Note: the PDK is modified. The flow below ran on ASAP7 with modified .lib files, in which the cells' delays, pin capacitances and power were randomly rescaled. The results are therefore not those of the original ASAP7. The other PDK files (.lef, .gds, wire RC) are unchanged.

==> src/rtl/faceverify_pkg.sv <==
`default_nettype none
// ============================================================================
// Module      : faceverify_pkg
// Description : Shared types and constants for the vector loader: FSM state
//               encoding, default parameter values and fp32 bit patterns.
// Ports       : none (package)
// Revision    : 1.0 - initial release
// ============================================================================
package faceverify_pkg;

    localparam int D_LEN_DEFAULT   = 32;
    localparam int ELE_NUM_DEFAULT = 8;
    localparam int TIMEOUT_DEFAULT = 1024;

    localparam logic [31:0] FP32_ZERO = 32'h0000_0000;
    localparam logic [31:0] FP32_QNAN = 32'h7FC0_0000;

    typedef enum logic [2:0] {
        LOAD_V1 = 3'd0,
        LOAD_V2 = 3'd1,
        START   = 3'd2,
        WAIT    = 3'd3,
        OUT     = 3'd4
    } state_t;

endpackage
`default_nettype wire

==> src/rtl/vector_loader_if.sv <==
`default_nettype none
// ============================================================================
// Module      : vector_loader_if
// Description : Bundles the element stream, MAC control/data and result
//               handshake of the vector loader.
// Ports       : slave  - the loader's view (consumes stream, drives MAC/result)
//               master - the environment's view (opposite directions)
// Revision    : 1.0 - initial release
// ============================================================================
interface vector_loader_if
    import faceverify_pkg::*;
#(
    parameter int D_Len   = D_LEN_DEFAULT,
    parameter int Ele_Num = ELE_NUM_DEFAULT
) ();

    logic                       s_valid;
    logic                       s_ready;
    logic [D_Len-1:0]           s_data;
    logic                       hold_ref;
    logic [D_Len-1:0]           threshold;
    logic                       mac_start;
    logic [D_Len*Ele_Num-1:0]   mac_v1;
    logic [D_Len*Ele_Num-1:0]   mac_v2;
    logic [D_Len-1:0]           mac_result;
    logic                       mac_done;
    logic                       out_valid;
    logic                       out_ready;
    logic [D_Len-1:0]           out_score;
    logic                       out_match;
    logic                       out_err;

    modport slave (
        input  s_valid, s_data, hold_ref, threshold, mac_result, mac_done, out_ready,
        output s_ready, mac_start, mac_v1, mac_v2, out_valid, out_score, out_match, out_err
    );

    modport master (
        output s_valid, s_data, hold_ref, threshold, mac_result, mac_done, out_ready,
        input  s_ready, mac_start, mac_v1, mac_v2, out_valid, out_score, out_match, out_err
    );

endinterface
`default_nettype wire

==> src/rtl/fp32_cmp_ge.sv <==
`default_nettype none
// ============================================================================
// Module      : fp32_cmp_ge
// Description : Combinational IEEE-754 single-precision a >= b.
//               NaN on either side gives 0; +0 and -0 compare equal.
// Ports       : i_a, i_b - fp32 operands
//               o_ge     - 1 when i_a >= i_b
// Revision    : 1.0 - initial release
// ============================================================================
module fp32_cmp_ge
    import faceverify_pkg::*;
(
    input  wire logic [31:0] i_a,
    input  wire logic [31:0] i_b,
    output logic             o_ge
);

    logic w_a_nan;
    logic w_b_nan;
    logic w_both_zero;
    logic w_mag_ge;
    logic w_mag_le;

    assign w_a_nan     = (i_a[30:23] == FP32_QNAN[30:23]) && (i_a[22:0] != 23'd0);
    assign w_b_nan     = (i_b[30:23] == FP32_QNAN[30:23]) && (i_b[22:0] != 23'd0);
    assign w_both_zero = (i_a[30:0] == 31'd0) && (i_b[30:0] == 31'd0);
    // Exponent-above-mantissa layout makes magnitude order equal unsigned order.
    assign w_mag_ge    = (i_a[30:0] >= i_b[30:0]);
    assign w_mag_le    = (i_a[30:0] <= i_b[30:0]);

    always_comb begin
        o_ge = 1'b0;
        if (w_a_nan || w_b_nan) begin
            o_ge = 1'b0;
        end else if (w_both_zero) begin
            o_ge = 1'b1;
        end else begin
            case ({i_a[31], i_b[31]})
                2'b00:   o_ge = w_mag_ge;
                2'b01:   o_ge = 1'b1;
                2'b10:   o_ge = 1'b0;
                default: o_ge = w_mag_le;   // both negative: smaller magnitude wins
            endcase
        end
    end

endmodule
`default_nettype wire

==> src/rtl/vector_loader.sv <==
`default_nettype none
// ============================================================================
// Module      : vector_loader
// Description : Packs a streamed probe vector (v1) and, unless the enrolled
//               reference is reused, a reference vector (v2); launches the
//               MAC, waits for its result with a timeout and presents score,
//               threshold decision and error flag on a valid/ready output.
// Ports       : clk   - rising-edge clock
//               rst_n - asynchronous active-low reset
//               bus   - vector_loader_if.slave (stream, MAC, result)
// Revision    : 1.0 - initial release
// ============================================================================
module vector_loader
    import faceverify_pkg::*;
#(
    parameter int D_Len   = D_LEN_DEFAULT,
    parameter int Ele_Num = ELE_NUM_DEFAULT,
    parameter int TIMEOUT = TIMEOUT_DEFAULT
) (
    input  wire logic       clk,
    input  wire logic       rst_n,
    vector_loader_if.slave  bus
);

    localparam int CW = (Ele_Num > 1) ? $clog2(Ele_Num) : 1;
    localparam int TW = (TIMEOUT > 1) ? $clog2(TIMEOUT) : 1;
    localparam int VW = D_Len * Ele_Num;

    state_t            state_q, state_d;
    logic [CW-1:0]     cnt_q, cnt_d;
    logic [TW-1:0]     wait_cnt_q, wait_cnt_d;
    logic              hold_q, hold_d;
    logic              s_ready_q, s_ready_d;
    logic              mac_start_q, mac_start_d;
    logic [VW-1:0]     mac_v1_q, mac_v1_d;
    logic [VW-1:0]     mac_v2_q, mac_v2_d;
    logic              out_valid_q, out_valid_d;
    logic [D_Len-1:0]  out_score_q, out_score_d;
    logic              out_match_q, out_match_d;
    logic              out_err_q, out_err_d;

    logic              w_beat;
    logic              w_last;
    logic              w_hold;
    logic              w_ge;

    fp32_cmp_ge u_cmp (
        .i_a  (bus.mac_result),
        .i_b  (bus.threshold),
        .o_ge (w_ge)
    );

    assign w_beat = bus.s_valid & s_ready_q;
    assign w_last = (cnt_q == CW'(Ele_Num - 1));
    // On the first beat hold_ref is live; on later beats use the latched copy.
    assign w_hold = (cnt_q == '0) ? bus.hold_ref : hold_q;

    always_comb begin
        state_d     = state_q;
        cnt_d       = cnt_q;
        wait_cnt_d  = wait_cnt_q;
        hold_d      = hold_q;
        mac_v1_d    = mac_v1_q;
        mac_v2_d    = mac_v2_q;
        out_valid_d = out_valid_q;
        out_score_d = out_score_q;
        out_match_d = out_match_q;
        out_err_d   = out_err_q;

        case (state_q)
            LOAD_V1: begin
                if (w_beat) begin
                    mac_v1_d[int'(cnt_q)*D_Len +: D_Len] = bus.s_data;
                    if (cnt_q == '0) begin
                        hold_d = bus.hold_ref;
                    end
                    if (w_last) begin
                        cnt_d   = '0;
                        state_d = w_hold ? START : LOAD_V2;
                    end else begin
                        cnt_d = cnt_q + CW'(1);
                    end
                end
            end
            LOAD_V2: begin
                if (w_beat) begin
                    mac_v2_d[int'(cnt_q)*D_Len +: D_Len] = bus.s_data;
                    if (w_last) begin
                        cnt_d   = '0;
                        state_d = START;
                    end else begin
                        cnt_d = cnt_q + CW'(1);
                    end
                end
            end
            START: begin
                wait_cnt_d = '0;
                state_d    = WAIT;
            end
            WAIT: begin
                // A result in the final waiting cycle still beats the timeout.
                if (bus.mac_done) begin
                    out_score_d = bus.mac_result;
                    out_match_d = w_ge;
                    out_err_d   = 1'b0;
                    out_valid_d = 1'b1;
                    state_d     = OUT;
                end else if (wait_cnt_q == TW'(TIMEOUT - 1)) begin
                    out_score_d = D_Len'(FP32_ZERO);
                    out_match_d = 1'b0;
                    out_err_d   = 1'b1;
                    out_valid_d = 1'b1;
                    state_d     = OUT;
                end else begin
                    wait_cnt_d = wait_cnt_q + TW'(1);
                end
            end
            OUT: begin
                if (bus.out_ready) begin
                    out_valid_d = 1'b0;
                    state_d     = LOAD_V1;
                end
            end
            default: begin
                state_d = LOAD_V1;
            end
        endcase

        // Registered strobes follow the next state so they line up with it.
        s_ready_d   = (state_d == LOAD_V1) || (state_d == LOAD_V2);
        mac_start_d = (state_d == START);
    end

    always_ff @(posedge clk or negedge rst_n) begin
        if (!rst_n) begin
            state_q     <= LOAD_V1;
            cnt_q       <= '0;
            wait_cnt_q  <= '0;
            hold_q      <= 1'b0;
            s_ready_q   <= 1'b0;
            mac_start_q <= 1'b0;
            mac_v1_q    <= '0;
            mac_v2_q    <= '0;
            out_valid_q <= 1'b0;
            out_score_q <= '0;
            out_match_q <= 1'b0;
            out_err_q   <= 1'b0;
        end else begin
            state_q     <= state_d;
            cnt_q       <= cnt_d;
            wait_cnt_q  <= wait_cnt_d;
            hold_q      <= hold_d;
            s_ready_q   <= s_ready_d;
            mac_start_q <= mac_start_d;
            mac_v1_q    <= mac_v1_d;
            mac_v2_q    <= mac_v2_d;
            out_valid_q <= out_valid_d;
            out_score_q <= out_score_d;
            out_match_q <= out_match_d;
            out_err_q   <= out_err_d;
        end
    end

    assign bus.s_ready   = s_ready_q;
    assign bus.mac_start = mac_start_q;
    assign bus.mac_v1    = mac_v1_q;
    assign bus.mac_v2    = mac_v2_q;
    assign bus.out_valid = out_valid_q;
    assign bus.out_score = out_score_q;
    assign bus.out_match = out_match_q;
    assign bus.out_err   = out_err_q;

endmodule
`default_nettype wire

==> src/flat_wrapper.sv <==
// flat-port wrapper written by rule: the top's interface ports become plain ports
module vector_loader_flat import faceverify_pkg::*;
#(
    parameter int D_Len   = D_LEN_DEFAULT,
    parameter int Ele_Num = ELE_NUM_DEFAULT,
    parameter int TIMEOUT = TIMEOUT_DEFAULT
)
  (clk, rst_n, bus_s_valid, bus_s_data, bus_hold_ref, bus_threshold, bus_mac_result, bus_mac_done, bus_out_ready, bus_s_ready, bus_mac_start, bus_mac_v1, bus_mac_v2, bus_out_valid, bus_out_score, bus_out_match, bus_out_err);
  vector_loader_if #(.D_Len(D_Len), .Ele_Num(Ele_Num)) bus_i ();
  input  wire logic clk;
  input  wire logic rst_n;
  input wire logic [$bits(bus_i.s_valid)-1:0] bus_s_valid;
  input wire logic [$bits(bus_i.s_data)-1:0] bus_s_data;
  input wire logic [$bits(bus_i.hold_ref)-1:0] bus_hold_ref;
  input wire logic [$bits(bus_i.threshold)-1:0] bus_threshold;
  input wire logic [$bits(bus_i.mac_result)-1:0] bus_mac_result;
  input wire logic [$bits(bus_i.mac_done)-1:0] bus_mac_done;
  input wire logic [$bits(bus_i.out_ready)-1:0] bus_out_ready;
  output wire logic [$bits(bus_i.s_ready)-1:0] bus_s_ready;
  output wire logic [$bits(bus_i.mac_start)-1:0] bus_mac_start;
  output wire logic [$bits(bus_i.mac_v1)-1:0] bus_mac_v1;
  output wire logic [$bits(bus_i.mac_v2)-1:0] bus_mac_v2;
  output wire logic [$bits(bus_i.out_valid)-1:0] bus_out_valid;
  output wire logic [$bits(bus_i.out_score)-1:0] bus_out_score;
  output wire logic [$bits(bus_i.out_match)-1:0] bus_out_match;
  output wire logic [$bits(bus_i.out_err)-1:0] bus_out_err;
  assign bus_i.s_valid = bus_s_valid;
  assign bus_i.s_data = bus_s_data;
  assign bus_i.hold_ref = bus_hold_ref;
  assign bus_i.threshold = bus_threshold;
  assign bus_i.mac_result = bus_mac_result;
  assign bus_i.mac_done = bus_mac_done;
  assign bus_i.out_ready = bus_out_ready;
  assign bus_s_ready = bus_i.s_ready;
  assign bus_mac_start = bus_i.mac_start;
  assign bus_mac_v1 = bus_i.mac_v1;
  assign bus_mac_v2 = bus_i.mac_v2;
  assign bus_out_valid = bus_i.out_valid;
  assign bus_out_score = bus_i.out_score;
  assign bus_out_match = bus_i.out_match;
  assign bus_out_err = bus_i.out_err;
  vector_loader #(.D_Len(D_Len), .Ele_Num(Ele_Num), .TIMEOUT(TIMEOUT)) u_core (.clk(clk), .rst_n(rst_n), .bus(bus_i));
endmodule
==> config.mk <==
export PLATFORM = asap7
export DESIGN_NAME = vector_loader_flat
export DESIGN_NICKNAME = d
export VERILOG_FILES = /design/src/rtl/faceverify_pkg.sv /design/src/rtl/vector_loader_if.sv /design/src/rtl/fp32_cmp_ge.sv /design/src/rtl/vector_loader.sv /design/src/flat_wrapper.sv
export SDC_FILE = /design/constraint.sdc
export NUM_CORES = 1
export LEC_CHECK = 0
export ABC_AREA = 1
export BC_NLDM_LIB_FILES = /design/modified/asap7sc7p5t_AO_RVT_FF_nldm_211120.lib /design/modified/asap7sc7p5t_INVBUF_RVT_FF_nldm_220122.lib /design/modified/asap7sc7p5t_OA_RVT_FF_nldm_211120.lib /design/modified/asap7sc7p5t_SIMPLE_RVT_FF_nldm_211120.lib /design/modified/asap7sc7p5t_SEQ_RVT_FF_nldm_220123.lib
export BUFFER_PORTS_ARGS = -buffer_cell BUFx4_ASAP7_75t_R
export CAP_MARGIN = 5
export CORE_ASPECT_RATIO = 0.75
export CORE_MARGIN = 1
export CORE_UTILIZATION = 60
export CORNER = BC
export DETAILED_ROUTE_END_ITERATION = 12
export PLACE_DENSITY_LB_ADDON = 0.15
export SLEW_MARGIN = 20
export SYNTH_ARGS = -nofsm -noshare
export SYNTH_HDL_FRONTEND = slang
export SYNTH_SLANG_ARGS = --single-unit
==> constraint.sdc <==
# times in ps, capacitances in fF
create_clock -name clk -period 330 [get_ports clk]
set_input_delay 16.5 -clock clk [delete_from_list [all_inputs] [get_ports clk]]
set_output_delay 16.5 -clock clk [all_outputs]
set_load 3 [all_outputs]
==> asap7_excerpts/config.mk <==
# From asap7/config.mk (excerpt)
# The design's config.mk overrides what is set with ?=.
export DONT_USE_CELLS          = *x1p*_ASAP7* *xp*_ASAP7*
export DONT_USE_CELLS          += SDF* ICG*
export MIN_ROUTING_LAYER       ?= M2
export MIN_CLK_ROUTING_LAYER   ?= M4
export MAX_ROUTING_LAYER       ?= M7
==> asap7_excerpts/tech.lef <==
# From asap7/lef/asap7_tech_1x_201209.lef (excerpt)
LAYER M1
  TYPE ROUTING ;
  DIRECTION VERTICAL ;
  PITCH 0.036 ;
  WIDTH 0.018 ;
END M1
LAYER M2
  TYPE ROUTING ;
  DIRECTION HORIZONTAL ;
  WIDTH 0.018 ;
  PITCH 0.045 0.036 ;
END M2
LAYER M3
  TYPE ROUTING ;
  DIRECTION VERTICAL ;
  PITCH 0.036 ;
  WIDTH 0.018 ;
END M3
LAYER M4
  TYPE ROUTING ;
  DIRECTION HORIZONTAL ;
  PITCH 0.048 ;
  WIDTH 0.024 ;
END M4
LAYER M5
  TYPE ROUTING ;
  DIRECTION VERTICAL ;
  PITCH 0.048 ;
  WIDTH 0.024 ;
END M5
LAYER M6
  TYPE ROUTING ;
  DIRECTION HORIZONTAL ;
  PITCH 0.064 ;
  WIDTH 0.032 ;
END M6
LAYER M7
  TYPE ROUTING ;
  DIRECTION VERTICAL ;
  PITCH 0.064 ;
  WIDTH 0.032 ;
  TYPE ROUTING ;
  DIRECTION VERTICAL ;
END M7
# From asap7/lef/asap7sc7p5t_28_R_1x_220121a.lef (excerpt)
SITE asap7sc7p5t
  CLASS CORE ;
  SIZE 0.054 BY 0.270 ;
END asap7sc7p5t
==> asap7_excerpts/setRC.tcl <==
# From asap7/setRC.tcl (excerpt)
# kohm/um and fF/um, for estimates until the routed wires are extracted.
set_layer_rc -layer M2 -resistance 4.62311E-02 -capacitance 1.84542E-01
set_layer_rc -layer M3 -resistance 3.63251E-02 -capacitance 1.53955E-01
set_layer_rc -layer M4 -resistance 2.03083E-02 -capacitance 1.89434E-01
set_layer_rc -layer M5 -resistance 1.93005E-02 -capacitance 1.71593E-01
set_layer_rc -layer M6 -resistance 1.18619E-02 -capacitance 1.76146E-01
set_layer_rc -layer M7 -resistance 1.25311E-02 -capacitance 1.47030E-01
set_wire_rc -signal -resistance 3.23151E-02 -capacitance 1.73323E-01
set_wire_rc -clock -resistance 5.13971E-02 -capacitance 1.44549E-01
==> asap7_excerpts/modified/cells.lib <==
/* Modified .lib (not the original ASAP7 values) */
/* An excerpt, not the whole library; the values are the modified ones that the flow read. Cells:
   for some kinds of gate, the type with the most total area after synthesis of the first run. It
   also covers part of the worst setup path after synthesis of the first run. Some of that path's
   arcs have their delay table, with only the index points near the path's slews and loads. Further
   tables are examples, with their first few index points only. All files have the units and
   conditions of the first. Other cells, attributes and tables are omitted. */
/* /design/modified/asap7sc7p5t_AO_RVT_FF_nldm_211120.lib (modified) */
library (asap7sc7p5t_AO_RVT_FF_nldm_211120) {
  delay_model : table_lookup;
  capacitive_load_unit (1,ff);
  leakage_power_unit : "1pW";
  time_unit : "1ps";
  voltage_unit : "1V";
  nom_voltage : 0.77;
  lu_table_template (delay_template_7x7_x1) {
    variable_1 : input_net_transition;
    variable_2 : total_output_net_capacitance;
  }
  power_lut_template (power_template_7x7_x1) {
    variable_1 : input_transition_time;
    variable_2 : total_output_net_capacitance;
  }
  cell (AO21x1_ASAP7_75t_R) {
    area : 0.08748;
    leakage_power () {
      value : 37.7269;
    }
    pin (Y) {
      direction : output;
      function : "(A1 * A2) + (B)";
      internal_power () {
        related_pin : "B";
        when : "(!A1 * !A2)";
        rise_power (power_template_7x7_x1) {
          index_1 ("5, 10");
          index_2 ("0.72, 1.44");
          values ( \
            "0.122072, 0.127815", \
            "0.11621, 0.120936" \
          );
        }
      }
    }
    pin (A1) {
      direction : input;
      capacitance : 0.694409;
      rise_capacitance : 0.694409;
      fall_capacitance : 0.684989;
    }
    pin (A2) {
      direction : input;
      capacitance : 0.710274;
      rise_capacitance : 0.710274;
      fall_capacitance : 0.710081;
    }
    pin (B) {
      direction : input;
      capacitance : 0.710599;
      rise_capacitance : 0.702036;
      fall_capacitance : 0.710599;
    }
  }
  cell (AO21x2_ASAP7_75t_R) {
    area : 0.10206;
    pin (Y) {
      direction : output;
      function : "(A1 * A2) + (B)";
      timing () {
        related_pin : "A1";
        timing_sense : positive_unate;
        timing_type : combinational;
        cell_rise (delay_template_7x7_x1) {
          index_1 ("5, 10, 20");
          index_2 ("2.88, 5.76, 11.52");
          values ( \
            "13.1339, 16.4045, 22.3539", \
            "13.8284, 17.0947, 23.0479", \
            "15.1329, 18.4003, 24.3435" \
          );
        }
      }
    }
    pin (A1) {
      direction : input;
      capacitance : 0.693991;
      rise_capacitance : 0.693991;
      fall_capacitance : 0.686456;
    }
    pin (A2) {
      direction : input;
      capacitance : 0.711825;
      rise_capacitance : 0.71174;
      fall_capacitance : 0.711825;
    }
    pin (B) {
      direction : input;
      capacitance : 0.712108;
      rise_capacitance : 0.70405;
      fall_capacitance : 0.712108;
    }
  }
}
/* /design/modified/asap7sc7p5t_INVBUF_RVT_FF_nldm_220122.lib (modified) */
library (asap7sc7p5t_INVBUF_RVT_FF_nldm_211120) {
  lu_table_template (delay_template_7x7_x1) {
    variable_1 : input_net_transition;
    variable_2 : total_output_net_capacitance;
  }
  cell (BUFx2_ASAP7_75t_R) {
    area : 0.0729;
    leakage_power () {
      value : 43.4893;
    }
    pin (Y) {
      direction : output;
      function : "A";
    }
    pin (A) {
      direction : input;
      capacitance : 0.640517;
      rise_capacitance : 0.640517;
      fall_capacitance : 0.640144;
    }
  }
  cell (BUFx6f_ASAP7_75t_R) {
    area : 0.1458;
    pin (Y) {
      direction : output;
      function : "A";
      timing () {
        related_pin : "A";
        timing_sense : positive_unate;
        timing_type : combinational;
        cell_fall (delay_template_7x7_x1) {
          index_1 ("20, 40, 80");
          index_2 ("11.52, 23.04, 46.08");
          values ( \
            "16.4281, 20.2591, 27.5811", \
            "20.0865, 24.0002, 31.3478", \
            "25.2668, 29.3174, 36.692" \
          );
        }
      }
    }
    pin (A) {
      direction : input;
      capacitance : 1.47981;
      rise_capacitance : 1.47981;
      fall_capacitance : 1.47588;
    }
  }
  cell (INVx1_ASAP7_75t_R) {
    area : 0.04374;
    leakage_power () {
      value : 19.2436;
    }
    pin (Y) {
      direction : output;
      function : "!A";
      timing () {
        related_pin : "A";
        timing_sense : negative_unate;
        timing_type : combinational;
        cell_rise (delay_template_7x7_x1) {
          index_1 ("5, 10, 20");
          index_2 ("0.72, 1.44");
          values ( \
            "3.65512, 5.04493", \
            "4.69528, 6.22841", \
            "6.1673, 8.20377" \
          );
        }
      }
    }
    pin (A) {
      direction : input;
      capacitance : 0.656367;
      rise_capacitance : 0.656331;
      fall_capacitance : 0.656367;
    }
  }
}
/* /design/modified/asap7sc7p5t_OA_RVT_FF_nldm_211120.lib (modified) */
library (asap7sc7p5t_OA_RVT_FF_nldm_211120) {
  lu_table_template (delay_template_7x7_x1) {
    variable_1 : input_net_transition;
    variable_2 : total_output_net_capacitance;
  }
  cell (OA21x2_ASAP7_75t_R) {
    area : 0.10206;
    leakage_power () {
      value : 56.8286;
    }
    pin (Y) {
      direction : output;
      function : "(A1 * B) + (A2 * B)";
    }
    pin (A1) {
      direction : input;
      capacitance : 0.896618;
      rise_capacitance : 0.884674;
      fall_capacitance : 0.896618;
    }
    pin (A2) {
      direction : input;
      capacitance : 0.94031;
      rise_capacitance : 0.94031;
      fall_capacitance : 0.94021;
    }
    pin (B) {
      direction : input;
      capacitance : 0.922665;
      rise_capacitance : 0.922665;
      fall_capacitance : 0.912415;
    }
  }
  cell (OAI21x1_ASAP7_75t_R) {
    area : 0.11664;
    pin (Y) {
      direction : output;
      function : "(!A1 * !A2) + (!B)";
      timing () {
        related_pin : "A2";
        timing_sense : negative_unate;
        timing_type : combinational;
        cell_fall (delay_template_7x7_x1) {
          index_1 ("10, 20");
          index_2 ("2.88, 5.76");
          values ( \
            "12.5881, 18.8888", \
            "14.569, 21.1014" \
          );
        }
      }
    }
    pin (A1) {
      direction : input;
      capacitance : 1.79685;
      rise_capacitance : 1.79685;
      fall_capacitance : 1.77613;
    }
    pin (A2) {
      direction : input;
      capacitance : 1.56443;
      rise_capacitance : 1.56253;
      fall_capacitance : 1.56443;
    }
    pin (B) {
      direction : input;
      capacitance : 1.99939;
      rise_capacitance : 1.99849;
      fall_capacitance : 1.99939;
    }
  }
}
/* /design/modified/asap7sc7p5t_SIMPLE_RVT_FF_nldm_211120.lib (modified) */
library (asap7sc7p5t_SIMPLE_RVT_FF_nldm_250407) {
  lu_table_template (delay_template_7x7) {
    variable_1 : input_net_transition;
    variable_2 : total_output_net_capacitance;
  }
  power_lut_template (power_template_7x7) {
    variable_1 : input_transition_time;
    variable_2 : total_output_net_capacitance;
  }
  cell (AND3x1_ASAP7_75t_R) {
    area : 0.08748;
    cell_leakage_power : 45.7824;
    leakage_power () {
      value : 45.7824;
    }
    pin (Y) {
      direction : output;
      function : "(A * B * C)";
      internal_power () {
        related_pin : "C";
        rise_power (power_template_7x7) {
          index_1 ("5, 10");
          index_2 ("0.72, 1.44");
          values ( \
            "0.293321, 0.301287", \
            "0.284672, 0.292552" \
          );
        }
      }
    }
    pin (A) {
      direction : input;
      capacitance : 0.75132;
      rise_capacitance : 0.750285;
      fall_capacitance : 0.75132;
    }
    pin (B) {
      direction : input;
      capacitance : 0.704314;
      rise_capacitance : 0.704314;
      fall_capacitance : 0.691467;
    }
    pin (C) {
      direction : input;
      capacitance : 0.74223;
      rise_capacitance : 0.74223;
      fall_capacitance : 0.7285;
    }
  }
  cell (AND3x2_ASAP7_75t_R) {
    area : 0.10206;
    pin (Y) {
      direction : output;
      function : "(A * B * C)";
      timing () {
        related_pin : "A";
        timing_sense : positive_unate;
        timing_type : combinational;
        cell_rise (delay_template_7x7) {
          index_1 ("5, 10, 20");
          index_2 ("1.44, 2.88, 5.76");
          values ( \
            "18.4054, 21.1285, 25.6506", \
            "19.608, 22.3313, 26.8479", \
            "22.1941, 24.9017, 29.4102" \
          );
        }
      }
    }
    pin (A) {
      direction : input;
      capacitance : 0.752245;
      rise_capacitance : 0.751255;
      fall_capacitance : 0.752245;
    }
    pin (B) {
      direction : input;
      capacitance : 0.704185;
      rise_capacitance : 0.704185;
      fall_capacitance : 0.691553;
    }
    pin (C) {
      direction : input;
      capacitance : 0.742346;
      rise_capacitance : 0.742346;
      fall_capacitance : 0.728727;
    }
  }
  cell (NAND2x1_ASAP7_75t_R) {
    area : 0.08748;
    cell_leakage_power : 52.5764;
    leakage_power () {
      value : 52.5764;
    }
    pin (Y) {
      direction : output;
      function : "(!A) + (!B)";
    }
    pin (A) {
      direction : input;
      capacitance : 1.32715;
      rise_capacitance : 1.32715;
      fall_capacitance : 1.28573;
    }
    pin (B) {
      direction : input;
      capacitance : 1.32908;
      rise_capacitance : 1.3271;
      fall_capacitance : 1.32908;
    }
  }
  cell (NAND3x2_ASAP7_75t_R) {
    area : 0.2916;
    pin (Y) {
      direction : output;
      function : "(!A) + (!B) + (!C)";
      timing () {
        related_pin : "A";
        timing_sense : negative_unate;
        timing_type : combinational;
        cell_rise (delay_template_7x7) {
          index_1 ("5, 10, 20");
          index_2 ("1.44, 2.88");
          values ( \
            "7.31808, 9.48099", \
            "8.89501, 11.02", \
            "11.3766, 14.0456" \
          );
        }
      }
    }
    pin (A) {
      direction : input;
      capacitance : 3.55605;
      rise_capacitance : 3.54358;
      fall_capacitance : 3.55605;
    }
    pin (B) {
      direction : input;
      capacitance : 3.46976;
      rise_capacitance : 3.46976;
      fall_capacitance : 3.35934;
    }
    pin (C) {
      direction : input;
      capacitance : 3.21928;
      rise_capacitance : 3.21928;
      fall_capacitance : 3.09964;
    }
  }
  cell (NOR2x1_ASAP7_75t_R) {
    area : 0.08748;
    cell_leakage_power : 24.3126;
    leakage_power () {
      value : 24.3126;
    }
    pin (Y) {
      direction : output;
      function : "(!A * !B)";
    }
    pin (A) {
      direction : input;
      capacitance : 1.51432;
      rise_capacitance : 1.46332;
      fall_capacitance : 1.51432;
    }
    pin (B) {
      direction : input;
      capacitance : 1.53482;
      rise_capacitance : 1.53482;
      fall_capacitance : 1.5321;
    }
  }
  cell (NOR2x2_ASAP7_75t_R) {
    area : 0.1458;
    pin (Y) {
      direction : output;
      function : "(!A * !B)";
      timing () {
        related_pin : "B";
        timing_sense : negative_unate;
        timing_type : combinational;
        cell_rise (delay_template_7x7) {
          index_1 ("20, 40, 80");
          index_2 ("2.88, 5.76");
          values ( \
            "11.9177, 16.3746", \
            "15.0943, 20.9286", \
            "19.3099, 26.9463" \
          );
        }
      }
    }
    pin (A) {
      direction : input;
      capacitance : 2.93055;
      rise_capacitance : 2.8339;
      fall_capacitance : 2.93055;
    }
    pin (B) {
      direction : input;
      capacitance : 3.09495;
      rise_capacitance : 3.09495;
      fall_capacitance : 3.08908;
    }
  }
  cell (OR4x1_ASAP7_75t_R) {
    area : 0.10206;
    cell_leakage_power : 53.2663;
    leakage_power () {
      value : 53.2663;
    }
    pin (Y) {
      direction : output;
      function : "(A) + (B) + (C) + (D)";
      timing () {
        related_pin : "A";
        timing_sense : positive_unate;
        timing_type : combinational;
        cell_rise (delay_template_7x7) {
          index_1 ("5, 10, 20");
          index_2 ("0.72, 1.44");
          values ( \
            "12.5864, 15.1851", \
            "14.3848, 16.9866", \
            "16.8637, 19.5175" \
          );
        }
      }
    }
    pin (A) {
      direction : input;
      capacitance : 0.755469;
      rise_capacitance : 0.755469;
      fall_capacitance : 0.753687;
    }
    pin (B) {
      direction : input;
      capacitance : 0.705692;
      rise_capacitance : 0.692466;
      fall_capacitance : 0.705692;
    }
    pin (C) {
      direction : input;
      capacitance : 0.704184;
      rise_capacitance : 0.689616;
      fall_capacitance : 0.704184;
    }
    pin (D) {
      direction : input;
      capacitance : 0.725009;
      rise_capacitance : 0.709171;
      fall_capacitance : 0.725009;
    }
  }
  cell (TIEHIx1_ASAP7_75t_R) {
    area : 0.04374;
    cell_leakage_power : 0.484314;
    leakage_power () {
      value : 0.484314;
    }
    pin (H) {
      direction : output;
      function : "1";
    }
  }
  cell (XOR2x2_ASAP7_75t_R) {
    area : 0.16038;
    cell_leakage_power : 115.136;
    leakage_power () {
      value : 115.136;
    }
    pin (Y) {
      direction : output;
      function : "(A * !B) + (!A * B)";
      timing () {
        related_pin : "A";
        timing_sense : non_unate;
        timing_type : combinational;
        cell_rise (delay_template_7x7) {
          index_1 ("5, 10, 20");
          index_2 ("1.44, 2.88, 5.76");
          values ( \
            "27.2262, 30.2733, 35.4604", \
            "28.9557, 32.0076, 37.1937", \
            "31.9635, 35.018, 40.2072" \
          );
        }
      }
    }
    pin (A) {
      direction : input;
      capacitance : 1.10537;
      rise_capacitance : 1.01978;
      fall_capacitance : 1.10537;
    }
    pin (B) {
      direction : input;
      capacitance : 1.20073;
      rise_capacitance : 1.20073;
      fall_capacitance : 1.19347;
    }
  }
}
/* /design/modified/asap7sc7p5t_SEQ_RVT_FF_nldm_220123.lib (modified) */
library (asap7sc7p5t_SEQ_RVT_FF_nldm_220123) {
  lu_table_template (delay_template_7x7) {
    variable_1 : input_net_transition;
    variable_2 : total_output_net_capacitance;
  }
  power_lut_template (passive_power_template_7x1) {
    variable_1 : input_transition_time;
  }
  cell (DFFASRHQNx1_ASAP7_75t_R) {
    area : 0.37908;
    leakage_power () {
      value : 133.47;
    }
    pin (QN) {
      direction : output;
      function : "IQN";
      timing () {
        related_pin : "CLK";
        timing_sense : non_unate;
        timing_type : rising_edge;
        cell_fall (delay_template_7x7) {
          index_1 ("5, 10, 20");
          index_2 ("2.88, 5.76, 11.52");
          values ( \
            "38.3404, 46.2397, 58.9791", \
            "39.6015, 47.4984, 60.2373", \
            "41.9013, 49.7986, 62.5352" \
          );
        }
      }
    }
    pin (CLK) {
      direction : input;
      capacitance : 0.69435;
      rise_capacitance : 0.69435;
      fall_capacitance : 0.694082;
      internal_power () {
        when : "(!D * !RESETN * !SETN * !QN)";
        rise_power (passive_power_template_7x1) {
          index_1 ("5, 10, 20");
          values ( \
            "0.37464, 0.369219, 0.363969" \
          );
        }
      }
    }
    pin (D) {
      direction : input;
      capacitance : 0.860332;
      rise_capacitance : 0.860332;
      fall_capacitance : 0.856305;
    }
    pin (RESETN) {
      direction : input;
      capacitance : 1.10801;
      rise_capacitance : 1.10801;
      fall_capacitance : 1.10442;
    }
    pin (SETN) {
      direction : input;
      capacitance : 1.60695;
      rise_capacitance : 1.60371;
      fall_capacitance : 1.60695;
    }
    ff (IQN,IQNN) {
      clear : "!SETN";
      clocked_on : "CLK";
      next_state : "!D";
      preset : "!RESETN";
    }
  }
}
# results with the modified .lib
**Word level (Yosys, flattened, before mapping)**

Cells that the tools add are included.

- Bits in registers: 566
- Logic and storage cells: 87

- Add/sub/neg operators: 3
- Magnitude comparators: 2
- Eq/ne operators: 16
- Shift-type cells: 2
- Mux-type cells: 28
- Bitwise operators: 1
- Reduce and logical (&&, ||, !) cells: 23

Operators with widths:

| cell | number |
|---|---|
| $bwmux W256 | 2 |
| $shift A32 B33 Y256 const A | 1 |
| $shiftx A32 B33 Y256 | 1 |
| $mux W32 | 2 |
| $logic_not A31 Y1 | 2 |
| $reduce_bool A23 Y1 | 2 |
| $neg A8 Y33 | 1 |
| $ge A31 B31 Y1 | 1 |
| $le A31 B31 Y1 | 1 |
| $mux W3 | 8 |
| $mux W10 | 2 |
| $pmux W10 S2 | 1 |
| $eq A8 B8 Y1 const B | 2 |
| $pmux W3 S5 | 1 |
| $add A10 B1 Y10 const B | 1 |
| $eq A10 B10 Y1 const B | 1 |
| $eq A3 B2 Y1 const B | 3 |
| $logic_not A3 Y1 | 3 |
| $mux W1 | 9 |
| $reduce_and A2 Y1 | 4 |
| $eq A3 B1 Y1 const B | 2 |
| $eq A3 B3 Y1 const B | 2 |
| $ne A2 B2 Y1 const B | 3 |
| $reduce_and A3 Y1 | 2 |
| 13 further kinds | 18 |

**Depth between registers and ports, before layout**

Gate-level depths: netlist of the first run.

- Depth after elaboration: 8
- Gate-level depth with buffers: 16

**Hierarchy**

A second synthesis of the first run with hierarchy kept.

- Cell total of the unflattened synthesis: 2,775
- Area total of the unflattened synthesis: 385.349 um^2

By module, submodules not included:

| module | instances | cells each | area each (um^2) |
|---|---|---|---|
| vector_loader | 1 | 2,522 | 363.334 |
| fp32_cmp_ge | 1 | 253 | 22.016 |

**Worst setup path after synthesis of the first run**

No wires, ideal clock.

- Path type: flip-flop to flip-flop
- Start point: register u_core.wait_cnt_q[1]
- End point: register u_core.wait_cnt_q[6]
- Data arrival time: 179.5 ps
- Slack: 138.4 ps
- Cell stages (with the launch flop): 9
- Path buffers: 1
- Clock period less this slack: 191.6 ps
- Cell sequence: DFFASRHQNx1 > NOR2x2 > AND3x4 > AND4x1 > AO21x2 > OAI21x1 > BUFx6f > NAND3x2 > AND3x2

- Longest elaborated chain between the ends: 4

Ends and longest elaborated chain:

| item | line | RTL |
|---|---|---|
| from (decl) | vector_loader.sv:31 | `logic [TW-1:0] wait_cnt_q, wait_cnt_d;` |
| from (signal assigned) | vector_loader.sv:151 | `wait_cnt_q <= wait_cnt_d;` |
| $add A10 B1 Y10 | vector_loader.sv:115 | `wait_cnt_d = wait_cnt_q + TW'(1);` |
| $mux W10 | vector_loader.sv:108 | `end else if (wait_cnt_q == TW'(TIMEOUT - 1)) begin` |
| $mux W10 | vector_loader.sv:102 | `if (bus.mac_done) begin` |
| $pmux W10 S2 | vector_loader.sv:70 | `case (state_q)` |

Parallel ways exist; a longest one is shown, timed or not. The select of a mux whose other input is x is not followed.
A chain may end at the register's enable or synchronous reset.

**Worst setup path in the final report of the first run**

- Start point: register u_core.cnt_q[2]
- End point: register u_core.mac_v2_q[156] (netlist: u_core.bus.mac_v2[156])

- Longest elaborated chain between the ends: 3

Ends and longest elaborated chain:

| item | line | RTL |
|---|---|---|
| from (decl) | vector_loader.sv:30 | `logic [CW-1:0] cnt_q, cnt_d;` |
| from (signal assigned) | vector_loader.sv:150 | `cnt_q <= cnt_d;` |
| $neg A8 Y33 * | vector_loader.sv:87 | `mac_v2_d[int'(cnt_q)*D_Len +: D_Len] = bus.s_data;` |
| $shiftx A32 B33 Y256 or $shift A32 B33 Y256 (tied branches) | vector_loader.sv:87 |  |
| $bwmux W256 * | vector_loader.sv:87 |  |
| to (signal assigned) | vector_loader.sv:156 | `mac_v2_q <= mac_v2_d;` |
| to (decl) | vector_loader.sv:36 | `logic [VW-1:0] mac_v2_q, mac_v2_d;` |

Mark *: on every way between the ends. The rest lies on a longest branch, timed or not.

**The excerpt's cells in the synthesized netlist of the first run**

Instances and area:

| library cell | number | area of all instances (um^2) |
|---|---|---|
| DFFASRHQNx1 | 566 | 214.559 |
| AND3x1 | 530 | 46.364 |
| AO21x1 | 528 | 46.189 |
| INVx1 | 676 | 29.568 |
| BUFx2 | 158 | 11.518 |
| NAND2x1 | 38 | 3.324 |
| NOR2x1 | 37 | 3.237 |
| XOR2x2 | 6 | 0.962 |
| OR4x1 | 8 | 0.816 |
| OA21x2 | 5 | 0.510 |
| NAND3x2 | 1 | 0.292 |
| AND3x2 | 2 | 0.204 |
| BUFx6f | 1 | 0.146 |
| NOR2x2 | 1 | 0.146 |
| OAI21x1 | 1 | 0.117 |
| AO21x2 | 1 | 0.102 |
| TIEHIx1 | 1 | 0.044 |
| other types (19) | 205 | 22.249 |
| all cells | 2,765 | 380.348 |

**Cell delays on the worst setup path before layout of the first run**

No wires, ideal clock.

- Path type: flip-flop to flip-flop
- Clock arrival at the launching flip-flop: 0.0 ps

Arcs:

| library cell | timing arc | edges | slew at the input (ps) | load (fF) | arc delay (ps) | arrival at the output (ps) |
|---|---|---|---|---|---|---|
| DFFASRHQNx1 | CLK->QN | rise->fall | 0.0 | 4.48 | 41.5 | 41.5 |
| NOR2x2 | B->Y | fall->rise | 28.2 | 3.93 | 15.1 | 56.5 |
| AND3x4 | A->Y | rise->rise | 19.8 | 4.19 | 22.6 | 79.1 |
| AND4x1 | A->Y | rise->rise | 11.6 | 0.69 | 19.1 | 98.2 |
| AO21x2 | A1->Y | rise->rise | 9.5 | 3.75 | 14.7 | 113.0 |
| OAI21x1 | A2->Y | rise->fall | 11.4 | 4.88 | 17.3 | 130.2 |
| BUFx6f | A->Y | fall->fall | 29.8 | 15.13 | 19.4 | 149.7 |
| NAND3x2 | A->Y | fall->rise | 13.3 | 1.46 | 9.8 | 159.4 |
| AND3x2 | A->Y | rise->rise | 16.2 | 0.86 | 20.1 | 179.5 |

- Data arrival time: 179.5 ps
- Data required time: 317.9 ps
- Slack: 138.4 ps

# results with the modified .lib
==> impl_results.rst, run 1 <==
.. list-table::
   :header-rows: 1

   * - Metric
     - Value
   * - Distinct cell type count after synthesis
     - 36
   * - Number of design rule violations left after detail routing
     - 0
   * - Initial core utilization
     - about three fifths
   * - Post-synthesis sequential area ratio
     - 56.4%
   * - Seq cells post-synth
     - 566
   * - Cell count after synthesis
     - around 2,800
   * - Endpoint arrival time on the critical path
     - around 310 ps
   * - H-tree lvl count
     - 1
   * - Vias in the first global route
     - just under 30,000
   * - Design Power
     - about 14 mW
   * - CP peak stage delay
     - approximately 45 ps
   * - Worst Skew
     - between 9 and 10 ps
   * - Fill cells
     - 2,730
   * - Relative area change from synthesis to final layout
     - 30.5%
   * - Ratio of cells with drive above 1 in the final layout
     - 26.1%
   * - Post-CTS Setup Inserts
     - 0
   * - Number of rows created at floorplan
     - 80
   * - CP Max Fanout
     - 62
   * - Endpoint type of the worst setup path
     - register
   * - Setup repair after global routing missed its margin
     - false
   * - Gate family responsible for the most delay along the worst path
     - simple AND/OR/NAND/NOR gates
   * - Aggregate global routing overflow
     - 0
   * - CTS tree
     - done
   * - Number of hold-repair buffers added at the cts stage
     - 252
   * - Max-capacitance violation count
     - 0
   * - Crit Path Category
     - register to register
   * - Antenna-violating nets left
     - 0
   * - Min cycle time layout
     - 262 ps
   * - Slew @ Worst Pin
     - 269 ps
   * - Clock insertion delay at the later pin of the skew report
     - approximately 64 ps
   * - Starting DRC count in detailed routing
     - 1,053
   * - Cell with the largest stage delay on the worst path
     - DFFASRHQNx1
   * - Worst IR Drop VDD
     - 12,900 uV
   * - Drt first pass iters
     - 4
   * - Data required time at the worst endpoint
     - approximately 380 ps
   * - Rel. slew slack
     - 16.1%
   * - Final-report max-slew violation count
     - 0
   * - Syn_area_per_cell
     - ~0.14 sq um
   * - Launch point of the worst reg-to-reg path
     - u_core.cnt_q[2]
   * - Vias
     - about 33,000
   * - Mean number of vias per cell
     - between 7 and 8
   * - Cell type with the largest total area after synthesis
     - DFFASRHQNx1
   * - Port Buffers
     - 650
   * - Combinational family with the most area after synthesis
     - simple AND/OR/NAND/NOR gates
   * - Overall die height
     - 23.8 um
   * - Largest net degree at the start of global routing
     - around 100
   * - Area share of fa/ha/maj cells after synthesis
     - 0%
   * - Crit path launch type
     - register
   * - Leading cell types by total area after synthesis
     - DFFASRHQNx1, AND3x1, AO21x1, INVx1, BUFx2
   * - FMAX
     - about 3800 MHz
   * - Final setup TNS
     - 0 ps
   * - Routability Congestion
     - just over 0.6
   * - Status
     - completed
   * - Mean routed wirelength per cell
     - between 2 and 3 um
   * - Overall die width
     - 31.1 um
   * - Die outline area
     - 740 sq um
   * - Final-stage net count
     - 4,199
   * - Static leakage
     - ~140 nW
   * - Ratio of final minimum period to clock period
     - 79.3%
   * - Ordered cell list for the critical path
     - INVx1 -> AND3x2 -> BUFx3 -> AND3x1 -> AO21x1
   * - Share of the synthesized netlist area taken by xor and xnor gates
     - less than 1%
   * - GRT Util Overall
     - about a fifth
   * - Clock-pin slew on the worst setup and hold paths
     - around 20 ps
   * - Post-synthesis share of cell area spent on and, or, nand and nor gates
     - ~16%
   * - Worst path bufs/invs
     - 2
   * - Antenna fix cells
     - 0
   * - Global-route wire length before repair
     - roughly 18,000 um
   * - Worst min-delay path category
     - input pin to async pin
   * - Count of yosys warnings during synthesis
     - 1
   * - CTS Root Buffer Type
     - BUFx8
   * - CTS buffer count
     - 28
   * - Half-perimeter wire length after detailed placement
     - about 7900 um
   * - Startpoint of the most critical setup path
     - u_core.cnt_q[2]
   * - Synth top area share
     - a little under three fifths
   * - Compound-Gate Fraction of Synth Area
     - about 15%
   * - Final setup violation count
     - 0
   * - Final Routed Wirelength
     - between 10,000 and 15,000 um
   * - Clock tree buffer depth
     - 3
   * - Cell area after synthesis
     - 380 sq um
   * - Core area
     - ~630 sq um
   * - Ports placed on the boundary
     - 651
   * - Number of clock sinks
     - approximately 570
   * - P per Cell Area
     - ~29,000 nW/um^2
   * - Count of endpoints failing hold in the final timing report
     - 0
-- state kept, by name (all words and copies together) (netlist names) --
signal	flops
u_core.bus.out_match	1
u_core.cnt_q	3
u_core.bus.mac_start	1
u_core.state_q	3
u_core.bus.mac_v2	256
u_core.bus.out_valid	1
u_core.bus.mac_v1	256
u_core.bus.out_score	32
u_core.bus.s_ready	1
u_core.hold_q	1
u_core.bus.out_err	1
u_core.wait_cnt_q	10
-- area by class of cell --
| class | instances | area, sq um | area share, % |
|---|---|---|---|
| well taps | 201 | 5.86 | 1.18 |
| clock buffers | 42 | 11.3 | 2.27 |
| inverters | 677 | 29.6 | 5.97 |
| clock inverters | 9 | 0.875 | 0.176 |
| flip-flops and latches | 566 | 215 | 43.2 |
| repair buffers | 938 | 88.4 | 17.8 |
| multi-input cells | 1320 | 121 | 24.4 |
| tie cells | 566 | 24.8 | 4.99 |
-- cell usage after synthesis --
| master | number |
|---|---|
| AND2x2 | 53 |
| AND3x1 | 530 |
| AND3x2 | 2 |
| AND3x4 | 1 |
| AND4x1 | 13 |
| AND5x1 | 2 |
| AO21x1 | 528 |
| AO21x2 | 1 |
| AO221x1 | 1 |
| AO221x2 | 1 |
| AO22x1 | 32 |
| AO32x1 | 1 |
| AOI211x1 | 5 |
| AOI21x1 | 35 |
| AOI221x1 | 1 |
| AOI22x1 | 7 |
| BUFx2 | 158 |
| BUFx3 | 42 |
| BUFx6f | 1 |
| DFFASRHQNx1 | 566 |
| INVx1 | 676 |
| INVx2 | 1 |
| NAND2x1 | 38 |
| NAND2x2 | 1 |
| NAND3x1 | 2 |
| NAND3x2 | 1 |
| NOR2x1 | 37 |
| NOR2x2 | 1 |
| OA21x2 | 5 |
| OAI21x1 | 1 |
| OR2x2 | 4 |
| OR2x6 | 1 |
| OR4x1 | 8 |
| TIEHIx1 | 1 |
| XNOR2x2 | 2 |
| XOR2x2 | 6 |
-- kinds of logic (layout without fill, tap and decap cells) --
group / count (synthesis) / in the layout
flip-flops: 566 / 566
AO/OA/AOI/OAI: 618 / 618
other: 1 / 566
buffers and inverters: 878 / 1666
XOR/XNOR: 8 / 8
AND/OR/NAND/NOR: 694 / 694
-- metrics by stage --
step,area [sq um],utilization [%],setup slack (ps),hold slack (ps),cells
floorplan,405,-,138,2.64,3330
global placement,466,74.4,93.6,21.7,4014
detailed placement,466,74.4,89.2,22.2,4014
CTS,496,79.2,76.7,0.0846,4317
global route,496,79.3,73.7,0.854,4319
finish,496,79.3,68.2,0.567,4319
-- power by group --
group | switching (mW) | internal [mW]
combinational | 3.79 | 3.41
clock | 1.13 | 1.28
sequential | 0.356 | 4.31
total | 5.27 | 9.00
-- layer usage --
metal  GRT usage [%]  wire [um]
M2              42.2       3000
M5              6.04        741
M4              10.7       2870
M7                 0          0
M3              38.6       5730
M6                 0         24
-- tightest hold or removal path, cell delays in order --
cell    delay (ps)
BUFx2            8
BUFx2            9
BUFx2           10
BUFx12          13
BUFx3           24
-- worst paths after layout --
kind | to | slack [ps] | cells after the start
worst max-delay path | u_core.bus.mac_v2[156] | 68 | 5
worst min-delay path | u_core.bus.out_score[27] | 0.6 | 5
worst min register to register | u_core.wait_cnt_q[3] | 32 | 1
worst max register to register | u_core.bus.mac_v2[156] | 68 | 5
max in group asynchronous | u_core.bus.mac_v1[121] | 253 | 5
min in group clk | u_core.bus.mac_v1[246] | 2 | 5
-- placed cells by master (no fill, tap or decap), drive strengths merged, types with 6 or more instances in the layout --
cell type,instances
DFFASRHQN,566
BUF,980
AND3,533
AO21,529
AO22,32
XOR2,6
AND2,53
INV,685
NAND2,39
AND4,13
AOI21,35
OR4,8
NOR2,38
TIEHI,566
AOI22,7
No activity file was read; power rests on OpenSTA's default activity.
==> run 2, diff against run 1 <==
--- a/config.mk
+++ b/config.mk
@@ -11,7 +11,7 @@
 export CAP_MARGIN = 5
 export CORE_ASPECT_RATIO = 0.75
 export CORE_MARGIN = 1
-export CORE_UTILIZATION = 60
+export CORE_UTILIZATION = 50
 export CORNER = BC
 export DETAILED_ROUTE_END_ITERATION = 12
 export PLACE_DENSITY_LB_ADDON = 0.15
==> constraint.sdc (replaced) <==
# times in ps, capacitances in fF
create_clock -name clk -period 220 [get_ports clk]
set_input_delay 11 -clock clk [delete_from_list [all_inputs] [get_ports clk]]
set_output_delay 11 -clock clk [all_outputs]
set_load 3 [all_outputs]
# results with the modified .lib
==> impl_results.rst, run 2 (synthesis gave the netlist of run 1 again) <==
.. list-table::
   :header-rows: 1

   * - Metric
     - Value
   * - Number of design rule violations left after detail routing
     - 0
   * - Die outline area
     - ~900 sq um
   * - Largest net degree at the start of global routing
     - 78
   * - P per Cell Area
     - ~42,000 nW/um^2
   * - Overall die height
     - about 26 um
   * - Register-to-Register Setup Slack
     - approximately 6.8 ps
   * - Setup WS post-layout
     - ~6.8 ps
   * - Relative area change from synthesis to final layout
     - 32.6%
   * - Most frequent cells in the layout
     - INVx1, BUFx4, DFFASRHQNx1, TIEHIx1, AO21x1
   * - CTS buffer count
     - 29
   * - Final instance count without filler cells
     - approximately 4,400
   * - Endpoint arrival time on the critical path
     - roughly 260 ps
   * - Depth of the most critical reg-to-reg path
     - 10
   * - Core area
     - 756 sq um
   * - CTS tree
     - done
   * - Worst IR Drop VDD
     - approximately 18,000 uV
   * - Vias in the first global route
     - around 27,000
   * - Final setup violation count
     - 0
   * - GRT Util Overall
     - between 15 and 20%
   * - Endpoint type of the worst setup path
     - register
   * - Clock insertion delay at the later pin of the skew report
     - ~66 ps
   * - Ports placed on the boundary
     - around 650
   * - Clock-pin slew on the worst setup and hold paths
     - between 15 and 20 ps
   * - Final-report max-slew violation count
     - 0
   * - Min cycle time layout
     - 213 ps
   * - Initial core utilization
     - 50.3%
   * - Vias
     - ~32,000
   * - CP Max Fanout
     - 17
   * - Crit Path Category
     - register to register
   * - Port Buffers
     - 650
   * - Commonest non-fill, non-tap cell in the layout
     - INVx1
   * - Ratio of final minimum period to clock period
     - a little over nine tenths
   * - Worst min-delay path category
     - input pin to async pin
   * - Worst Skew
     - approximately 10 ps
   * - Setup repair after global routing missed its margin
     - false
   * - Number of rows created at floorplan
     - 88
   * - Data required time at the worst endpoint
     - roughly 270 ps
   * - Drt first pass iters
     - 4
   * - Half-perimeter wire length after detailed placement
     - 8260 um
   * - Antenna-violating nets left
     - 0
   * - Final-stage net count
     - about 4,300
   * - Mean routed wirelength per cell
     - approximately 2.7 um
   * - Launch point of the worst reg-to-reg path
     - u_core.wait_cnt_q[0]
   * - Ratio of cells with drive above 1 in the final layout
     - ~27%
   * - Aggregate global routing overflow
     - 0
   * - Final Routed Wirelength
     - 12,000 um
   * - Final setup TNS
     - 0 ps
   * - Count of endpoints failing hold in the final timing report
     - 0
   * - Crit path launch type
     - register
   * - FMAX
     - approximately 4700 MHz
   * - Starting DRC count in detailed routing
     - 938
   * - Clock tree buffer depth
     - 3
   * - Max-capacitance violation count
     - 0
   * - Static leakage
     - around 140 nW
   * - Post-place setup slack
     - roughly 22 ps
   * - CTS Root Buffer Type
     - BUFx8
   * - Routability Congestion
     - 0.593
   * - Global-route wire length before repair
     - ~17,000 um
   * - Placed Instances
     - between 4,000 and 5,000
   * - Post-CTS Setup Inserts
     - 0
   * - Slew @ Worst Pin
     - 198 ps
   * - Status
     - completed
   * - Rel. slew slack
     - 38.2%
   * - CTS resizes
     - 0
   * - Overall die width
     - around 34 um
   * - FF-to-FF End
     - u_core.bus.out_err
   * - Antenna fix cells
     - 0
   * - Mean number of vias per cell
     - between 7 and 8
   * - H-tree lvl count
     - 1
   * - Number of clock sinks
     - approximately 570
run 2: power breakdown:
group          switching [mW]  internal, mW  leakage (nW)
combinational            5.63          5.19          92.0
clock                    1.72          1.90          5.93
sequential              0.512          6.47          43.4
total                    7.87          13.6           141
run 2: area by class of cell:
cell class | count | area [sq um]
Sequential cell | 566 | 215
Fill cell | 3939 | 251
Tie cell | 566 | 24.8
Multi-Input combinational cell | 1320 | 121
Clock inverter | 12 | 1.04
Inverter | 677 | 29.6
Tap cell | 221 | 6.44
Timing Repair Buffer | 1009 | 95.8
Clock buffer | 40 | 11.0
run 2: critical path, stage by stage (launching register included):
cell	delay (ps)
DFFASRHQNx1	44
NOR2x2	15
AND3x4	23
AND4x1	21
AO21x2	15
AND2x2	20
INVx2	15
NOR2x1	11
BUFx2	11
AO21x1	8
BUFx2	10
run 2: worst max path at each step:
stage                              start                    to  cells after the start
floorplan           u_core.wait_cnt_q[1]  u_core.wait_cnt_q[6]                      8
global placement    u_core.wait_cnt_q[1]  u_core.wait_cnt_q[7]                      9
detailed placement  u_core.wait_cnt_q[1]  u_core.wait_cnt_q[7]                      9
CTS                 u_core.wait_cnt_q[0]    u_core.bus.out_err                     10
global route        u_core.wait_cnt_q[0]    u_core.bus.out_err                     10
finish              u_core.wait_cnt_q[0]    u_core.bus.out_err                     10
run 2: stage by stage:
stage | util (%) | cell area, sq um | power [mW] | hold slack (ps)
floorplan | - | 405 | 13.0 | -2.86
global route | 66.7 | 504 | 21.9 | 0.913
global placement | 62.4 | 472 | 17.6 | 16.6
CTS | 66.7 | 504 | 21.4 | 0.0511
detailed placement | 62.4 | 472 | 17.6 | 17.0
finish | 66.7 | 504 | 21.4 | 3.57
run 2: layer usage:
layer | track usage, % | share of wire, % | vias up | wire length (um)
M2 | 39.1 | 31 | 17500 | 3720
M3 | 30.0 | 45 | 3386 | 5460
M7 | 0 | 0 | - | 0
M1 | - | - | 10900 | -
M6 | 0 | 0.058 | 0 | 7
M5 | 3.80 | 4.5 | 8 | 543
M4 | 6.57 | 19 | 501 | 2300
run 2: timing repair:
item | CTS | global route
endpoints found under the setup margin | 0 | 0
hold endpoints to repair | 1124 | 1
hold buffers | 282 | 1
==> run 3, diff against run 2 <==
--- a/config.mk
+++ b/config.mk
@@ -5,7 +5,7 @@
 export SDC_FILE = /design/constraint.sdc
 export NUM_CORES = 1
 export LEC_CHECK = 0
-export ABC_AREA = 1
+export ABC_AREA = 0
 export BC_NLDM_LIB_FILES = /design/modified/asap7sc7p5t_AO_RVT_FF_nldm_211120.lib /design/modified/asap7sc7p5t_INVBUF_RVT_FF_nldm_220122.lib /design/modified/asap7sc7p5t_OA_RVT_FF_nldm_211120.lib /design/modified/asap7sc7p5t_SIMPLE_RVT_FF_nldm_211120.lib /design/modified/asap7sc7p5t_SEQ_RVT_FF_nldm_220123.lib
 export BUFFER_PORTS_ARGS = -buffer_cell BUFx4_ASAP7_75t_R
 export CAP_MARGIN = 5
# results with the modified .lib
==> impl_results.rst, run 3 <==
.. list-table::
   :header-rows: 1

   * - Metric
     - Value
   * - Status
     - finished with violations
   * - Violations in the final reports
     - setup timing
   * - Number of rows created at floorplan
     - between 80 and 90
   * - CTS Root Buffer Type
     - BUFx8
   * - Hold Startpoint
     - bus_s_data[21]
   * - Post-synthesis share of cell area spent on and, or, nand and nor gates
     - roughly 15%
   * - Final Routed Wirelength
     - around 11,000 um
   * - Setup repair after global routing missed its margin
     - true
   * - Post-synthesis sequential area ratio
     - approximately 58%
   * - Sink of the worst hold path
     - u_core.bus.mac_v2[53]
   * - Fraction of registers with async set or reset after synthesis
     - between 90% and 100%
   * - Worst slack on hold paths
     - between 3 and 4 ps
   * - Most used flip-flop cell after synthesis
     - DFFASRHQNx1
   * - Clock tree buffer depth
     - 3
   * - Global-route wire length before repair
     - 15,600 um
   * - P per Cell Area
     - 50,800 nW/um^2
   * - Mean number of vias per cell
     - just under 7
   * - CTS buffer count
     - 29
   * - Syn_area_per_cell
     - about 0.14 sq um
   * - Ordered cell list for the critical path
     - OR3x2 -> OA31x2 -> NOR2x1 -> OR3x1 -> OR4x2 -> NOR3x1 -> XNOR2x1 -> AND2x4
   * - Distinct cell type count after synthesis
     - 35
   * - Cell type with the largest total area after synthesis
     - DFFASRHQNx1
   * - Number of clock sinks
     - around 570
   * - Largest net degree at the start of global routing
     - 47
   * - Core area
     - 738 sq um
   * - Mean routed wirelength per cell
     - roughly 2.4 um
   * - Cell count after synthesis
     - about 2,600
   * - Clock insertion delay at the later pin of the skew report
     - approximately 63 ps
   * - Post-place setup slack
     - -29.3 ps
   * - Count of yosys warnings during synthesis
     - 1
   * - Initial core utilization
     - roughly 50%
   * - Most frequent cells in the layout
     - BUFx4, INVx1, DFFASRHQNx1, TIEHIx1, AO21x1
   * - Overall die height
     - 25.6 um
   * - Ratio of final minimum period to clock period
     - 109%
   * - Commonest non-fill, non-tap cell in the layout
     - BUFx4
   * - CTS tree
     - done
   * - Rel. slew slack
     - between 30% and 40%
   * - Register-to-Register Setup Slack
     - -20 ps
   * - Area share of fa/ha/maj cells after synthesis
     - 0.141%
   * - Cell with the largest stage delay on the worst path
     - OR4x2
   * - Endpoint type of the worst setup path
     - register
   * - Ratio of cells with drive above 1 in the final layout
     - 32.3%
   * - CP Max Fanout
     - 3
   * - Worst min-delay path category
     - input pin to register
   * - Die outline area
     - roughly 860 sq um
   * - Clock-pin slew on the worst setup and hold paths
     - roughly 21 ps
   * - Vias in the first global route
     - ~27,000
   * - Compound-Gate Fraction of Synth Area
     - about 16%
   * - Port Buffers
     - 650
   * - Share of the synthesized netlist area taken by xor and xnor gates
     - 1.47%
   * - Crit Path Category
     - register to register
   * - FF-to-FF End
     - u_core.wait_cnt_q[8]
   * - Aggregate global routing overflow
     - 0
   * - Final setup violation count
     - 6
   * - Combinational family with the most area after synthesis
     - compound AO/OA/AOI/OAI gates
   * - Seq cells post-synth
     - 566
   * - Ports placed on the boundary
     - roughly 650
   * - Final setup TNS
     - -60.8 ps
   * - Library cell with the highest instance count after synthesis
     - INVx1
   * - Final instance count without filler cells
     - about 4,300
   * - Static leakage
     - 150 nW
   * - Antenna-violating nets left
     - 0
   * - GRT Util Overall
     - 14.5%
   * - Final core occ
     - around 69%
   * - Antenna fix cells
     - 0
   * - Relative area change from synthesis to final layout
     - 36.6%
   * - Min cycle time layout
     - between 200 and 250 ps
   * - Synth top area share
     - between 50 and 60%
   * - Post-route standard cell area excluding fillers
     - between 500 and 600 sq um
   * - Cell area after synthesis
     - 371 sq um
   * - Half-perimeter wire length after detailed placement
     - approximately 7700 um
   * - Vias
     - between 20,000 and 30,000
   * - Max-capacitance violation count
     - 0
   * - H-tree lvl count
     - 1
   * - Drt first pass iters
     - 4
   * - FMAX
     - about 4200 MHz
   * - Cell count of the worst hold path
     - 4
   * - Design Power
     - 25.8 mW
   * - Data required time at the worst endpoint
     - between 200 and 300 ps
   * - CP peak stage delay
     - about 46 ps
   * - Slew @ Worst Pin
     - 202 ps
   * - Routability Congestion
     - 0.593
   * - Crit path launch type
     - register
   * - Most common library cells after synthesis
     - INVx1, DFFASRHQNx1, AO21x1, NOR2x1, BUFx2
   * - Overall die width
     - roughly 33 um
   * - Worst Skew
     - between 7 and 8 ps
   * - Number of design rule violations left after detail routing
     - 0
   * - Endpoint arrival time on the critical path
     - around 290 ps
   * - Launch point of the worst reg-to-reg path
     - u_core.wait_cnt_q[6]
   * - Count of endpoints failing hold in the final timing report
     - 0
   * - Starting DRC count in detailed routing
     - roughly 800
   * - Leading cell types by total area after synthesis
     - DFFASRHQNx1, AO21x1, NOR2x1, INVx1, BUFx2
   * - Final-stage net count
     - ~4,200
   * - Placed cell area
     - roughly 470 sq um
   * - Worst IR Drop VDD
     - around 21,000 uV
   * - Final-report max-slew violation count
     - 0
   * - Depth of the most critical reg-to-reg path
     - 8
   * - Setup WS post-layout
     - -20.1 ps
   * - Placed Instances
     - roughly 4,000
## run 3: changes by cell type after synthesis, sizes merged, moves of 15 or more
cell	delta
OR3	+15
OA21	+105
AO21	-102
AOI21	-31
AND3	-519
INV	-90
XNOR2	+28
NOR2	+389
NAND2	+68
AND2	-39
BUF	-43
## run 3: metal layers
layer | track usage (%) | vias up | wire length [um]
M1 | - | 10300 | -
M2 | 32.1 | 16000 | 3220
M3 | 30.7 | 2553 | 5270
M4 | 4.48 | 510 | 1530
M5 | 3.87 | 2 | 528
M6 | 0 | 0 | 1
M7 | 0 | - | 0
## run 3: worst max path at each step
stage	from	slack (ps)	endpoint	depth (start not counted)
5_1_grt	u_core.wait_cnt_q[4]	-23	u_core.wait_cnt_q[8]	8
4_1_cts	u_core.wait_cnt_q[9]	-17	u_core.wait_cnt_q[8]	8
2_1_floorplan	u_core.wait_cnt_q[6]	-34	u_core.wait_cnt_q[8]	8
3_3_place_gp	u_core.wait_cnt_q[4]	-30	u_core.wait_cnt_q[8]	8
3_5_place_dp	u_core.wait_cnt_q[4]	-29	u_core.wait_cnt_q[8]	8
6_report	u_core.wait_cnt_q[6]	-20	u_core.wait_cnt_q[8]	8
## run 3: what timing repair did
action / in CTS / in global routing
hold endpoints to repair: 692 / 2
setup buffers: 5 / 5
cloned: 0 / 0
hold buffers: 291 / 2
setup endpoints to repair: 8 / 101
gates resized for setup: 1 / 5
pin swaps: 10 / 8
## run 3: area by class of cell
cell class / instances / area, sq um
fillers: 3638 / 231
tie cells: 566 / 24.8
well taps: 218 / 6.36
inverters: 587 / 25.7
multi-input cells: 1271 / 120
repair buffers: 1087 / 103
clock buffers: 38 / 10.9
flip-flops and latches: 566 / 215
clock inverters: 14 / 1.53
## run 3: critical path: cells and delay by family, from the launching register on
family           cells  cell delay [ps]
AND/OR/NAND/NOR      6              139
flip-flops           1               36
AO/OA/AOI/OAI        1               28
XOR/XNOR             1               22
## run 3: cell families (layout without fill, tap and decap cells)
| kind of cell | Yosys count | count (layout) |
|---|---|---|
| adder cells (fa/ha/maj) | 4 | 4 |
| XOR/XNOR | 34 | 34 |
| flip-flops | 566 | 566 |
| AO/OA/AOI/OAI | 607 | 607 |
| other | 1 | 566 |
| buffers and inverters | 745 | 1726 |
| AND/OR/NAND/NOR | 626 | 626 |
## run 3: power breakdown
part	internal [mW]	switching [mW]
Sequential	7.61	1.69
Clock	1.90	1.72
Combinational	7.26	5.60
Total	16.8	9.00
